**src/rtl/ring_output_scheduler.sv**
```systemverilog
// Per-link output scheduler: holds one packet per (source, VC) and shares the link on an even/odd phase.
// Latency: 2..3 cycles from accept to out_send without backpressure (registered link output).
// Backpressure: per-VC ready = entry empty; out_ready[p]=0 stalls VC p with its priority bit untouched.
module ring_output_scheduler #(
  parameter int DATA_WIDTH = 64
) (
  input  logic                  clk,
  input  logic                  reset,
  output logic                  polarity,
  input  logic                  src0_send,
  output logic [1:0]            src0_ready,
  input  logic [DATA_WIDTH-1:0] src0_data,
  input  logic                  src1_send,
  output logic [1:0]            src1_ready,
  input  logic [DATA_WIDTH-1:0] src1_data,
  output logic                  out_send,
  input  logic [1:0]            out_ready,
  output logic [DATA_WIDTH-1:0] out_data
);

  localparam int VC_BIT = DATA_WIDTH - 1;

  // Per-source, per-VC single-entry buffers (index is the VC).
  logic [1:0]            full0;
  logic [1:0]            full1;
  logic [DATA_WIDTH-1:0] buf0 [2];
  logic [DATA_WIDTH-1:0] buf1 [2];

  // Rotating priority per VC: 0 favours through-traffic, 1 favours injection.
  logic [1:0] prio;
  logic [1:0] prio_next;

  logic vc0;
  logic vc1;
  logic accept0;
  logic accept1;
  logic req0;
  logic req1;
  logic link_free;
  logic grant0;
  logic grant1;

  // Ready comes only from registered state, so an entry drained this cycle cannot be refilled until next cycle.
  assign src0_ready = ~full0;
  assign src1_ready = ~full1;

  assign vc0     = src0_data[VC_BIT];
  assign vc1     = src1_data[VC_BIT];
  assign accept0 = src0_send & src0_ready[vc0];
  assign accept1 = src1_send & src1_ready[vc1];

  // Phase register: only the VC matching the current polarity may use the link this cycle.
  always_ff @(posedge clk) begin
    if (reset) polarity <= 1'b0;
    else       polarity <= ~polarity;
  end

  // Two-way arbitration for the active VC; priority flips to the loser on contention, falls back to src0 otherwise.
  always_comb begin
    req0      = full0[polarity];
    req1      = full1[polarity];
    link_free = out_ready[polarity];
    grant0    = 1'b0;
    grant1    = 1'b0;
    prio_next = prio;
    if (link_free) begin
      if (req0 && req1) begin
        if (prio[polarity]) grant1 = 1'b1;
        else                grant0 = 1'b1;
        prio_next[polarity] = ~prio[polarity];
      end else if (req0) begin
        grant0              = 1'b1;
        prio_next[polarity] = 1'b0;
      end else if (req1) begin
        grant1              = 1'b1;
        prio_next[polarity] = 1'b0;
      end
    end
  end

  // Priority bits; the inactive VC's bit is carried through unchanged by prio_next.
  always_ff @(posedge clk) begin
    if (reset) prio <= 2'b00;
    else       prio <= prio_next;
  end

  // Full flags: accepts only target empty entries and grants only full ones, so set and clear never collide.
  always_ff @(posedge clk) begin
    if (reset) begin
      full0 <= 2'b00;
      full1 <= 2'b00;
    end else begin
      if (accept0) full0[vc0]      <= 1'b1;
      if (grant0)  full0[polarity] <= 1'b0;
      if (accept1) full1[vc1]      <= 1'b1;
      if (grant1)  full1[polarity] <= 1'b0;
    end
  end

  // Buffer payloads need no reset: the full flags guard every read.
  always_ff @(posedge clk) begin
    if (accept0) buf0[vc0] <= src0_data;
    if (accept1) buf1[vc1] <= src1_data;
  end

  // Registered link output; data holds its last value when nothing is granted.
  always_ff @(posedge clk) begin
    if (reset) begin
      out_send <= 1'b0;
      out_data <= '0;
    end else begin
      out_send <= grant0 | grant1;
      if (grant0)      out_data <= buf0[polarity];
      else if (grant1) out_data <= buf1[polarity];
    end
  end

endmodule
```
**config.mk**
```make
export PLATFORM = ihp-sg13g2
export DESIGN_NAME = ring_output_scheduler
export DESIGN_NICKNAME = d
export VERILOG_FILES = /design/src/rtl/ring_output_scheduler.sv
export SDC_FILE = /design/constraint.sdc
export NUM_CORES = 1
export LEC_CHECK = 0
export ABC_AREA = 0
export BUFFER_PORTS_ARGS = -buffer_cell sg13g2_buf_1
export CAP_MARGIN = 20
export CORE_ASPECT_RATIO = 2
export CORE_MARGIN = 20
export CORE_UTILIZATION = 61
export CTS_CLUSTER_DIAMETER = 150
export CTS_CLUSTER_SIZE = 4
export DETAILED_ROUTE_END_ITERATION = 7
export GPL_ROUTABILITY_DRIVEN = 0
export PLACE_DENSITY = 0.91
export SETUP_SLACK_MARGIN = 0.02
export SYNTH_ARGS = -nofsm -noshare
export SYNTH_HDL_FRONTEND = slang
export SYNTH_SLANG_ARGS = --single-unit
export TNS_END_PERCENT = 20
```
**constraint.sdc**
```tcl
create_clock -name clk -period 2 [get_ports clk]
set_input_delay 0.3 -clock clk [delete_from_list [all_inputs] [get_ports clk]]
set_output_delay 0.3 -clock clk [all_outputs]
set_load 0.02 [all_outputs]
```
# After elaboration in Yosys (flattened, before gate mapping)
# Memories as Yosys holds them, arrays and structs flattened. A register that Yosys moved wholly into a read port is not among the register bits.
# Cells that the tools add are included.
dict set report totals {
  ff_bits 72
  latchBits 0
  ram_bits 256
  mem_bits_ro 0
  in_bits 134
  out_inout_bits 70
  word_cells 79
  memories 2
}
dict set report classes {
  addsub 0
  multipliers 0
  div 0
  order_cmp 6
  eq_ne 0
  shift 0
  mux 45
  n_bitwise 13
  n_reduce_logical 7
}
# name words width read_ports rd_ports_with_merged_regs write_ports line_no
set memory_table {}
lappend memory_table {buf0 2 64 1 1 1 26} ;# logic [DATA_WIDTH-1:0] buf0 [2];
lappend memory_table {buf1 2 64 1 1 1 27} ;# logic [DATA_WIDTH-1:0] buf1 [2];
# op count
set op_table {}
lappend op_table {{64-bit 2-to-1 mux} 2}
lappend op_table {{1-bit 2-to-1 mux} 30}
lappend op_table {{2-bit 2-to-1 mux} 9}
lappend op_table {{2-bit bitwise AND} 3}
lappend op_table {{1-bit by 2-bit less-than comparator with 1-bit output (second input constant)} 3}
lappend op_table {{2-bit NOT} 3}
lappend op_table {{1-bit logical AND} 4}
lappend op_table {{2-bit bitwise OR} 2}
lappend op_table {{1-bit demux with 1-bit select} 3}
lappend op_table {{1-bit >= comparator (second input constant)} 3}
lappend op_table {{3-bit nonzero test} 1}
lappend op_table {{1-bit bitwise AND} 2}
lappend op_table {{2-bit bitwise mux} 1}
lappend op_table {{1-bit NOT} 2}
lappend op_table {{2-bit AND reduction} 1}
lappend op_table {{2-bit nonzero test} 1}
lappend op_table {{1-bit bitwise OR} 1}

# Longest topological paths before layout
# Gate-level depths: netlist of run 1.
dict set report logic_depth {
  ltp_word 9
  depth_mapped 8
  depth_no_buf 4
}

# Least setup slack after synthesis of run 1
# OpenSTA, ideal clock, no wires.
dict set report synth_path {
  path_kind {flip-flop to flip-flop}
  start {reg polarity}
  end {reg out_data[32]}
  setup_time_ns 0.138
  arrival_time_ns 0.954
  t_required_ns 1.862
  path_slack_ns 0.908
  stages_incl_launch_ff 9
  path_buffers 4
  synth_period_minus_slack_ns 1.092
  cell_sequence {dfrbpq_1 > buf_8 > buf_8 > nand3_1 > and4_1 > a21oi_2 > buf_8 > buf_8 > a221oi_1}
}
dict set report synth_between {
  elab_chain_len 7
  elab_cells_between_ends 20
  cone_classes {18 x mux; 2 x reduce/logical}
}
# element line_no
set synth_lines {}
lappend synth_lines {{start: declaration} 9} ;# output logic polarity,
lappend synth_lines {{start signal: assignment} 55} ;# else polarity <= ~polarity;
lappend synth_lines {{1-bit 2-to-1 mux (not written as such) (2 in series)} 61} ;# req1 = full1[polarity];
lappend synth_lines {{1-bit 2-to-1 mux} 74} ;# end else if (req1) begin
lappend synth_lines {{1-bit 2-to-1 mux} 71} ;# end else if (req0) begin
lappend synth_lines {{1-bit 2-to-1 mux} 67} ;# if (req0 && req1) begin
lappend synth_lines {{1-bit 2-to-1 mux} 66} ;# if (link_free) begin
lappend synth_lines {{2-bit nonzero test (no source line)} --}
lappend synth_lines {{end signal: assignment} 113} ;# if (grant0) out_data <= buf0[polarity];
lappend synth_lines {{end signal: assignment} 114} ;# else if (grant1) out_data <= buf1[polarity];
lappend synth_lines {{end: declaration} 18} ;# output logic [DATA_WIDTH-1:0] out_data
# Parallel ways exist; a longest one is shown, timed or not. The select of a mux whose other input is x is not followed.
# A chain may end at the register's enable or synchronous reset.

# Worst setup path in the final report of run 1
dict set report layout_path {
  start {reg polarity}
  end {reg out_data[55]}
}
# The elaborated chain is that of the path after synthesis.

==> results_dict.tcl, run 1 <==
set metrics [dict create \
    rows 76 \
    setup_tns_ps 0 \
    synthCells 1099 \
    crit_start "polarity" \
    syn-cell-area_sq_um 25700 \
    firstDrtPassIters 5 \
    cts.sinks 328 \
    critPathKind "reg -> reg" \
    setup_ws_ps 279 \
    max_cap_viol_count 0 \
    ant_nets 0 \
    placed_area_sq_um 29700 \
    tap_cells 0 \
    avgSynthCellArea_sq_um 23.4 \
    avgRoutedWirePerCell_microns 35.4 \
    dp_slack_ps 447 \
    io_buffers 203 \
    critPathSlowestCell "buf_1" \
    initial_core_util 0.618 \
    overflow 0 \
    finalMaxSlewViolations 0 \
    arrival_ps 1830 \
    cts_buffers 99 \
    hp-class "in -> reg" \
    crit_path_cell_trace "buf_1 > nand3_1 > nand4_1 > buf_1 > buf_1 > o21ai_1 > a221oi_1" \
    crit_required_ps 2110 \
    grtUsageTotal 0.139 \
    antenna_found_initial 0 \
    syn2layout_area_growth_pct 35.4 \
    outcome "finished, violations left" \
    num-nets-final 1909 \
    yosysWarnings 1 \
    clk_path_buf_depth 3 \
    fin_util 0.837 \
    die_x_microns 185 \
    p_leak_nw 783 \
    clkLatencyLatePin_ps 320 \
    stdcell_area_sq_um 34900 \
    rrSetupSlack_ps 280 \
    final-hold-violation-count 0 \
    first_iter_violations 1004 \
    die_h_microns 331 \
    p_per_area_nw_per_um2 674 \
    skew_ps 9.37 \
    max_freq_ghz 0.581 \
    routed_via_density 6.33 \
    vdd_drop_max_mv 10.4 \
    cts_tree "done" \
    grt_first_pass_wirelength_microns 93100 \
    cp_max_fo 8 \
    cts_resized 0 \
    clkTransAtPathRegs_ps 20 \
    violations "fanout limit" \
    critPathLaunchType "flop" \
    r2r-end "out_data[55]" \
    cts_setup_buffers 0 \
    cpPeakStageDelay_ps 290 \
    r2r_cells 7 \
    grt_start_max_net_pins 17 \
    core-area_sq_um 41600 \
    drive_gt1_frac 0.0688 \
    tightest_slew_ps 335 \
    crit_top_cell "buf_1" \
    hold_buffers 0 \
    r2r-start "polarity" \
    diodes 0 \
    slew_headroom 0.867 \
    fanout_violations 1 \
    dp.cells 1674 \
    yosys.cell_types.count 24 \
    drc 0 \
    ys_seq_elements 328 \
    die_area_sq_um 61200 \
    end_kind "flop" \
    period_needed_ps 1720 \
    yosysSeqAreaShare 0.624 \
    grt_pass1_vias 11512 \
    fin_crit_sh 0.861 \
    final-setup-viol-count 0 \
    root_buffer "buf_16" \
    detail_route.wirelength_microns 63200 \
    place_hpwl_microns 41300 \
    ioPinCount 204 \
    via_count 11315 \
    stdcell_count 1787 \
    critical_path.endpoint "out_data[55]" \
    rsz0062_at_grt "no" \
    htree_levels 4 \
]
==> flip-flops by register name, summed over array words and instances, names as in the netlist <==
register,count
out_data,64
out_send,1
buf1,128
polarity,1
full0,2
prio,2
full1,2
buf0,128
==> report_power, final <==
group | switching (mW) | internal (mW) | total, mW
Sequential | 0.432 | 10.2 | 10.6
Clock | 2.82 | 8.16 | 11.0
Combinational | 0.970 | 0.921 | 1.89
Total | 4.23 | 19.3 | 23.5
==> Yosys cell counts <==
master	n	area [sq um]
inv_1	7	38.1
and2_1	1	9.07
buf_8	7	165
buf_4	2	29.0
nand3_1	2	18.1
nor3_1	2	18.1
o21ai_1	194	1760
or2_1	2	18.1
buf_2	43	390
a22oi_1	2	21.7
a221oi_1	68	987
and4_1	1	14.5
a21o_1	1	12.7
a21oi_2	2	29.0
nand3b_1	2	25.4
nor2_1	8	58.1
nand2_1	5	36.3
nor2b_1	3	27.2
nand4_1	1	10.9
tiehi	1	7.26
dfrbpq_1	328	16100
nand2b_1	130	1180
buf_1	35	254
mux2_1	252	4570
==> worst min-delay path by stage <==
stage / cells past startpoint / from / endpoint / slack, ps
detailed placement: 1 / buf0[0][63] / buf0[0][63] / 270
global placement: 1 / buf0[0][63] / buf0[0][63] / 260
floorplan: 1 / buf0[0][63] / buf0[0][63] / 250
CTS: 2 / src1_data[4] / buf1[1][4] / 130
global route: 2 / src1_data[28] / buf1[1][28] / 130
finish: 2 / src1_data[31] / buf1[1][31] / 180
==> through the flow <==
stage                     power, mW  hold slack (ps)
after floorplan                11.8              255
after global placement         12.3              264
after detailed placement       12.4              273
after CTS                      23.4              127
after global routing           24.0              128
final                          23.5              184
==> area by class of cell <==
| type | instances | area, sq um |
|---|---|---|
| Tie cell | 328 | 2380 |
| Inverter | 7 | 38.1 |
| Multi-Input combinational cell | 676 | 8800 |
| Sequential cell | 328 | 16100 |
| Clock buffer | 113 | 5130 |
| Timing Repair Buffer | 335 | 2450 |
| Fill cell | 1183 | 6790 |
==> cell families after synthesis <==
group	after synthesis	share of synthesized area
DFF	328	0.624
AOI/OAI and AO/OA	267	0.109
other	1	0.000282
and+or+nand+nor	157	0.0550
buffers and inverters	94	0.0340
muxes	252	0.178
==> layer usage <==
layer / track usage / wire (microns)
Metal5: 0 / 120
Metal4: 0.0182 / 5280
Metal3: 0.177 / 23300
Metal2: 0.384 / 34500
==> critical path: cells and delay by family, from the launching register on <==
family | cells | cell delay, ps
compound gates | 2 | 330
flops | 1 | 240
simple gates | 2 | 230
buf+inv | 3 | 700
==> cells in the final DEF, fill, tap and decap left out <==
master / synthesis / final
a21oi_2: 2 / 2
buf_16: 0 / 113
nor2b_1: 3 / 3
nand2_1: 5 / 5
dfrbpq_1: 328 / 328
nand3_1: 2 / 2
inv_1: 7 / 7
mux2_1: 252 / 252
or2_1: 2 / 2
a221oi_1: 68 / 68
a21o_1: 1 / 1
nand2b_1: 130 / 130
buf_2: 43 / 8
nand3b_1: 2 / 2
o21ai_1: 194 / 194
nor3_1: 2 / 2
a22oi_1: 2 / 2
nor2_1: 8 / 8
tiehi: 1 / 328
and4_1: 1 / 1
and2_1: 1 / 1
nand4_1: 1 / 1
buf_1: 35 / 327
No activity file was read; power rests on OpenSTA's default activity.
==> run 2, diff against run 1 <==
Settings changed: REMOVE_ABC_BUFFERS set to 1, SLEW_MARGIN set to 20.
==> run 2 against run 1 <==
Net effect: the flow still finishes with violations (fanout limit); die area unchanged; combinational power hardly changed; register-to-register slack got worse by 30 ps; largest power group unchanged.
==> results_dict.tcl, run 2 (same netlist as run 1, synthesis figures left out) <==
set metrics [dict create \
    outcome "finished, violations left" \
    violations "fanout limit" \
    firstDrtPassIters 5 \
    skew_ps 15.6 \
    ant_nets 0 \
    initial_core_util 0.618 \
    rows 76 \
    hold_depth 2 \
    cp_max_fo 8 \
    diodes 0 \
    wl_metal4_microns 6830 \
    detail_route.wirelength_microns 63700 \
    critical_path.endpoint "out_data[14]" \
    first_iter_violations 928 \
    r2r-end "out_data[14]" \
    r2r-start "polarity" \
    avgRoutedWirePerCell_microns 35.6 \
    slew_headroom 0.796 \
    cts_tree "done" \
    setup_ws_ps 248 \
    hold_ws_ps 177 \
    end_kind "flop" \
    cts_resized 0 \
    fillCellCount 1164 \
    final-hold-violation-count 0 \
    grt_start_max_net_pins 17 \
    ioPinCount 204 \
    clk_path_buf_depth 3 \
    dp_slack_ps 371 \
    cts_buffers 99 \
    clkTransAtPathRegs_ps 20 \
    root_buffer "buf_16" \
    fin_util 0.838 \
    vdd_drop_max_mv 16.6 \
    place_hpwl_microns 41200 \
    via_count 11565 \
    top_regs "buf0 (128), buf1 (128), out_data (64)" \
    die_x_microns 185 \
    hp-class "in -> reg" \
    finalMaxSlewViolations 0 \
    critPathLaunchType "flop" \
    crit_start "polarity" \
    wl_metal3_microns 23000 \
    arrival_ps 1920 \
    htree_levels 4 \
    grtUsageTotal 0.138 \
    placed_area_sq_um 29800 \
    period_needed_ps 1750 \
    fin_crit_sh 0.876 \
    max_cap_viol_count 0 \
    die_h_microns 331 \
    dp.cells 1677 \
    drc 0 \
    rsz0062_at_grt "no" \
    grt_pass1_vias 11480 \
    wl_metal2_microns 33800 \
    fanout_violations 1 \
    tap_cells 0 \
    critPathKind "reg -> reg" \
    antenna_found_initial 0 \
    routed_via_density 6.46 \
    io_buffers 203 \
    stdcell_count 1790 \
    die_area_sq_um 61200 \
    r2r_cells 7 \
    core-area_sq_um 41600 \
    final-setup-viol-count 0 \
    crit_required_ps 2170 \
    stdcell_area_sq_um 34900 \
    num-nets-final 1912 \
    clkLatencyLatePin_ps 330 \
    max_freq_ghz 0.571 \
    cts.sinks 328 \
    cts_setup_buffers 0 \
    grt_first_pass_wirelength_microns 93200 \
    tightest_slew_ps 511 \
    final_cell_mix "328 x dfrbpq_1, 328 x tiehi, 318 x buf_1" \
    syn2layout_area_growth_pct 35.6 \
    drive_gt1_frac 0.0754 \
    hold_buffers 0 \
    overflow 0 \
    rrSetupSlack_ps 250 \
    p_leak_nw 788 \
    p_per_area_nw_per_um2 674 \
]
run 2: changes by cell type in the layout (fill, tap and decap cells not counted):
| cell | delta |
|---|---|
| buf_4 | +1 |
| buf_1 | -9 |
| buf_2 | +11 |
run 2: worst max-delay path, cell delays in order (launching register included):
cell	delay, ps
dfrbpq_1	220
buf_2	160
nand3b_1	210
nand2_1	170
buf_1	220
buf_1	240
buf_1	230
a221oi_1	150
run 2: layout make-up:
cell class                      count  area (sq um)  area share
Timing Repair Buffer              338          2490      0.0715
Tie cell                          328          2380      0.0682
Sequential cell                   328         16100       0.460
Inverter                            7          38.1     0.00109
Multi-Input combinational cell    676          8800       0.252
Clock buffer                      113          5130       0.147
run 2: routing by layer:
layer / up-vias / track usage / part of all wire
Metal1: 5312 / - / -
Metal3: 798 / 0.172 / 0.36
Metal4: 16 / 0.0230 / 0.11
Metal2: 5439 / 0.385 / 0.53
Metal5: - / 0 / 0.0011
run 2: how the worst min path moves through the flow:
| stage | slack [ps] | endpoint | from |
|---|---|---|---|
| after detailed placement | 280 | buf1[0][63] | buf1[0][63] |
| after CTS | 140 | buf0[1][3] | src0_data[3] |
| after global placement | 270 | buf0[0][63] | buf0[0][63] |
| after global routing | 120 | buf0[0][11] | src0_data[11] |
| after floorplan | 250 | buf0[0][63] | buf0[0][63] |
| final | 180 | buf0[0][11] | src0_data[11] |
run 2: metrics by stage:
step | total power, mW | setup TNS, ps
global placement | 12.3 | 0
detailed placement | 12.4 | 0
CTS | 23.5 | 0
global route | 24.0 | 0
floorplan | 11.9 | -350390
finish | 23.5 | 0
run 2: where the power goes:
group / switching [mW] / internal (mW)
clock: 2.86 / 8.16
sequential: 0.440 / 10.2
combinational: 0.965 / 0.926
==> run 3, diff against run 2 <==
Settings changed: CORE_UTILIZATION 61 to 57, PLACE_DENSITY 0.91 to 0.86.
Clock period 2 ns to 1.7 ns, I/O delays scaled along.
==> run 3 against run 2 <==
Net effect: the run still ends with fanout limit unresolved; first-iteration DRC count shrank 25%; routed wire length is 15% lower; critical path depth is 3 lower.
==> results_dict.tcl, run 3 (same netlist as run 1, synthesis figures left out) <==
set metrics [dict create \
    outcome "finished, violations left" \
    violations "fanout limit" \
    p_sw_mw 4.72 \
    die_area_sq_um 64800 \
    final-setup-viol-count 0 \
    drc 0 \
    die_x_microns 190 \
    firstDrtPassIters 5 \
    arrival_ps 1280 \
    top_regs "buf0 (128), buf1 (128), out_data (64)" \
    routed_via_density 5.78 \
    grt_pass1_vias 10994 \
    skew_ps 6.41 \
    slew_headroom 0.879 \
    power.internal_mw 22.7 \
    drive_gt1_frac 0.0874 \
    path_buf_inv 4 \
    wl_metal4_microns 2350 \
    grt_start_max_net_pins 17 \
    fanout_violations 1 \
    crit_required_ps 1440 \
    fillCellCount 1525 \
    max_freq_ghz 0.651 \
    detail_route.wirelength_microns 54200 \
    rows 78 \
    wl_metal3_microns 21700 \
    initial_core_util 0.583 \
    avgRoutedWirePerCell_microns 30.2 \
    cts_tree "done" \
    placed_area_sq_um 29900 \
    tightest_slew_ps 303 \
    switching_share 0.172 \
    setup_ws_ps 164 \
    crit_path_cell_trace "buf_2 > buf_1 > buf_2 > buf_1" \
    ant_nets 0 \
    antenna_found_initial 0 \
    clk_path_buf_depth 3 \
    final_cell_mix "328 x dfrbpq_1, 328 x tiehi, 303 x buf_1" \
    p_leak_nw 904 \
    rsz0062_at_grt "no" \
    root_buffer "buf_16" \
    period_needed_ps 1540 \
    pwr-share-comb 0.078 \
    hp-class "in -> reg" \
    stdcell_area_sq_um 35000 \
    cts.sinks 328 \
    syn2layout_area_growth_pct 36.0 \
    dp.cells 1683 \
    cts_buffers 99 \
    core-area_sq_um 44200 \
    overflow 0 \
    place_hpwl_microns 39700 \
    grt_first_pass_wirelength_microns 81900 \
    clkTransAtPathRegs_ps 20 \
    finalMaxSlewViolations 0 \
    critPathSlowestCell "dfrbpq_1" \
    critPathLaunchType "flop" \
    top_layer "Metal5" \
    via_count 10380 \
    p_per_area_nw_per_um2 782 \
    critPathKind "reg -> out" \
    final-hold-violation-count 0 \
    wl_metal2_microns 30200 \
    die_h_microns 341 \
    io_buffers 203 \
    first_iter_violations 695 \
    cp_max_fo 8 \
    end_kind "output port" \
    cpLargestDelayFamily "buffers and inverters" \
    hold_buffers 0 \
    ioPinCount 204 \
    num-nets-final 1918 \
    htree_levels 4 \
    cpPeakStageDelay_ps 250 \
    max_cap_viol_count 0 \
    p_seq_frac 0.454 \
    tap_cells 0 \
    clkLatencyLatePin_ps 320 \
    diodes 0 \
    p_clk_frac 0.468 \
    stdcell_count 1796 \
    dp_slack_ps 237 \
    fin_crit_sh 0.903 \
    grtUsageTotal 0.112 \
    vdd_drop_max_mv 12.3 \
]
[run 3: cell types whose count changed in the layout (fill, tap and decap cells not counted)]
| cell | delta |
|---|---|
| buf_1 | -15 |
| buf_2 | +19 |
| buf_8 | +2 |
| nand2_1 | -1 |
| nand2_2 | +1 |
[run 3: path summary, 6_finish.rpt]
kind	startpoint	endpoint	slack [ps]	cells past startpoint
max	polarity	polarity	160	4
min	src1_data[14]	buf1[0][14]	140	2
max reg2reg	polarity	out_data[39]	190	7
min reg2reg	buf1[0][63]	buf1[0][63]	280	1
[run 3: worst reg2reg max path, stage delays in order, from the launching register on]
cell and delay (ps):
dfrbpq_1 250, buf_2 150, nand3_1 150, and4_1 140, a21oi_2 140, buf_2 190
buf_1 210, a221oi_1 140
[run 3: cell type report]
type / count / area [sq um] / share of cell area
Clock buffer: 113 / 5130 / 0.146
Inverter: 7 / 38.1 / 0.00109
Multi-Input combinational cell: 676 / 8800 / 0.251
Sequential cell: 328 / 16100 / 0.459
Tie cell: 328 / 2380 / 0.0680
Timing Repair Buffer: 344 / 2610 / 0.0744
[run 3: power groups by stage]
stage          registers (mW)  clock network (mW)  logic [mW]
2_1_floorplan            12.4                   0        1.52
3_3_place_gp             12.4                   0        1.98
6_report                 12.4                12.8        2.13
4_1_cts                  12.5                12.9        2.11
5_1_grt                  12.5                13.2        2.33
3_5_place_dp             12.5                   0        2.05
[run 3: metal layers]
| metal | vias up | global-route usage |
|---|---|---|
| Metal5 | - | 0 |
| Metal4 | 4 | 0.00679 |
| Metal3 | 327 | 0.158 |
| Metal2 | 4724 | 0.298 |
| Metal1 | 5325 | - |
[run 3: timing repair]
item	CTS	global route
setup buffers	0	0
setup endpoints to repair	1	3
pin swaps	0	0
gates resized for setup	1	3
[run 3: through the flow]
| stage | hold slack (ps) | TNS (ps) | power (mW) | utilization |
|---|---|---|---|---|
| final | 136 | 0 | 27.4 | 0.793 |
| after global routing | 87.0 | 0 | 28.1 | 0.793 |
| after CTS | 87.8 | 0 | 27.4 | 0.793 |
| after detailed placement | 275 | 0 | 14.5 | 0.677 |
| after global placement | 263 | 0 | 14.4 | 0.677 |
| after floorplan | 255 | -437120 | 13.9 | - |
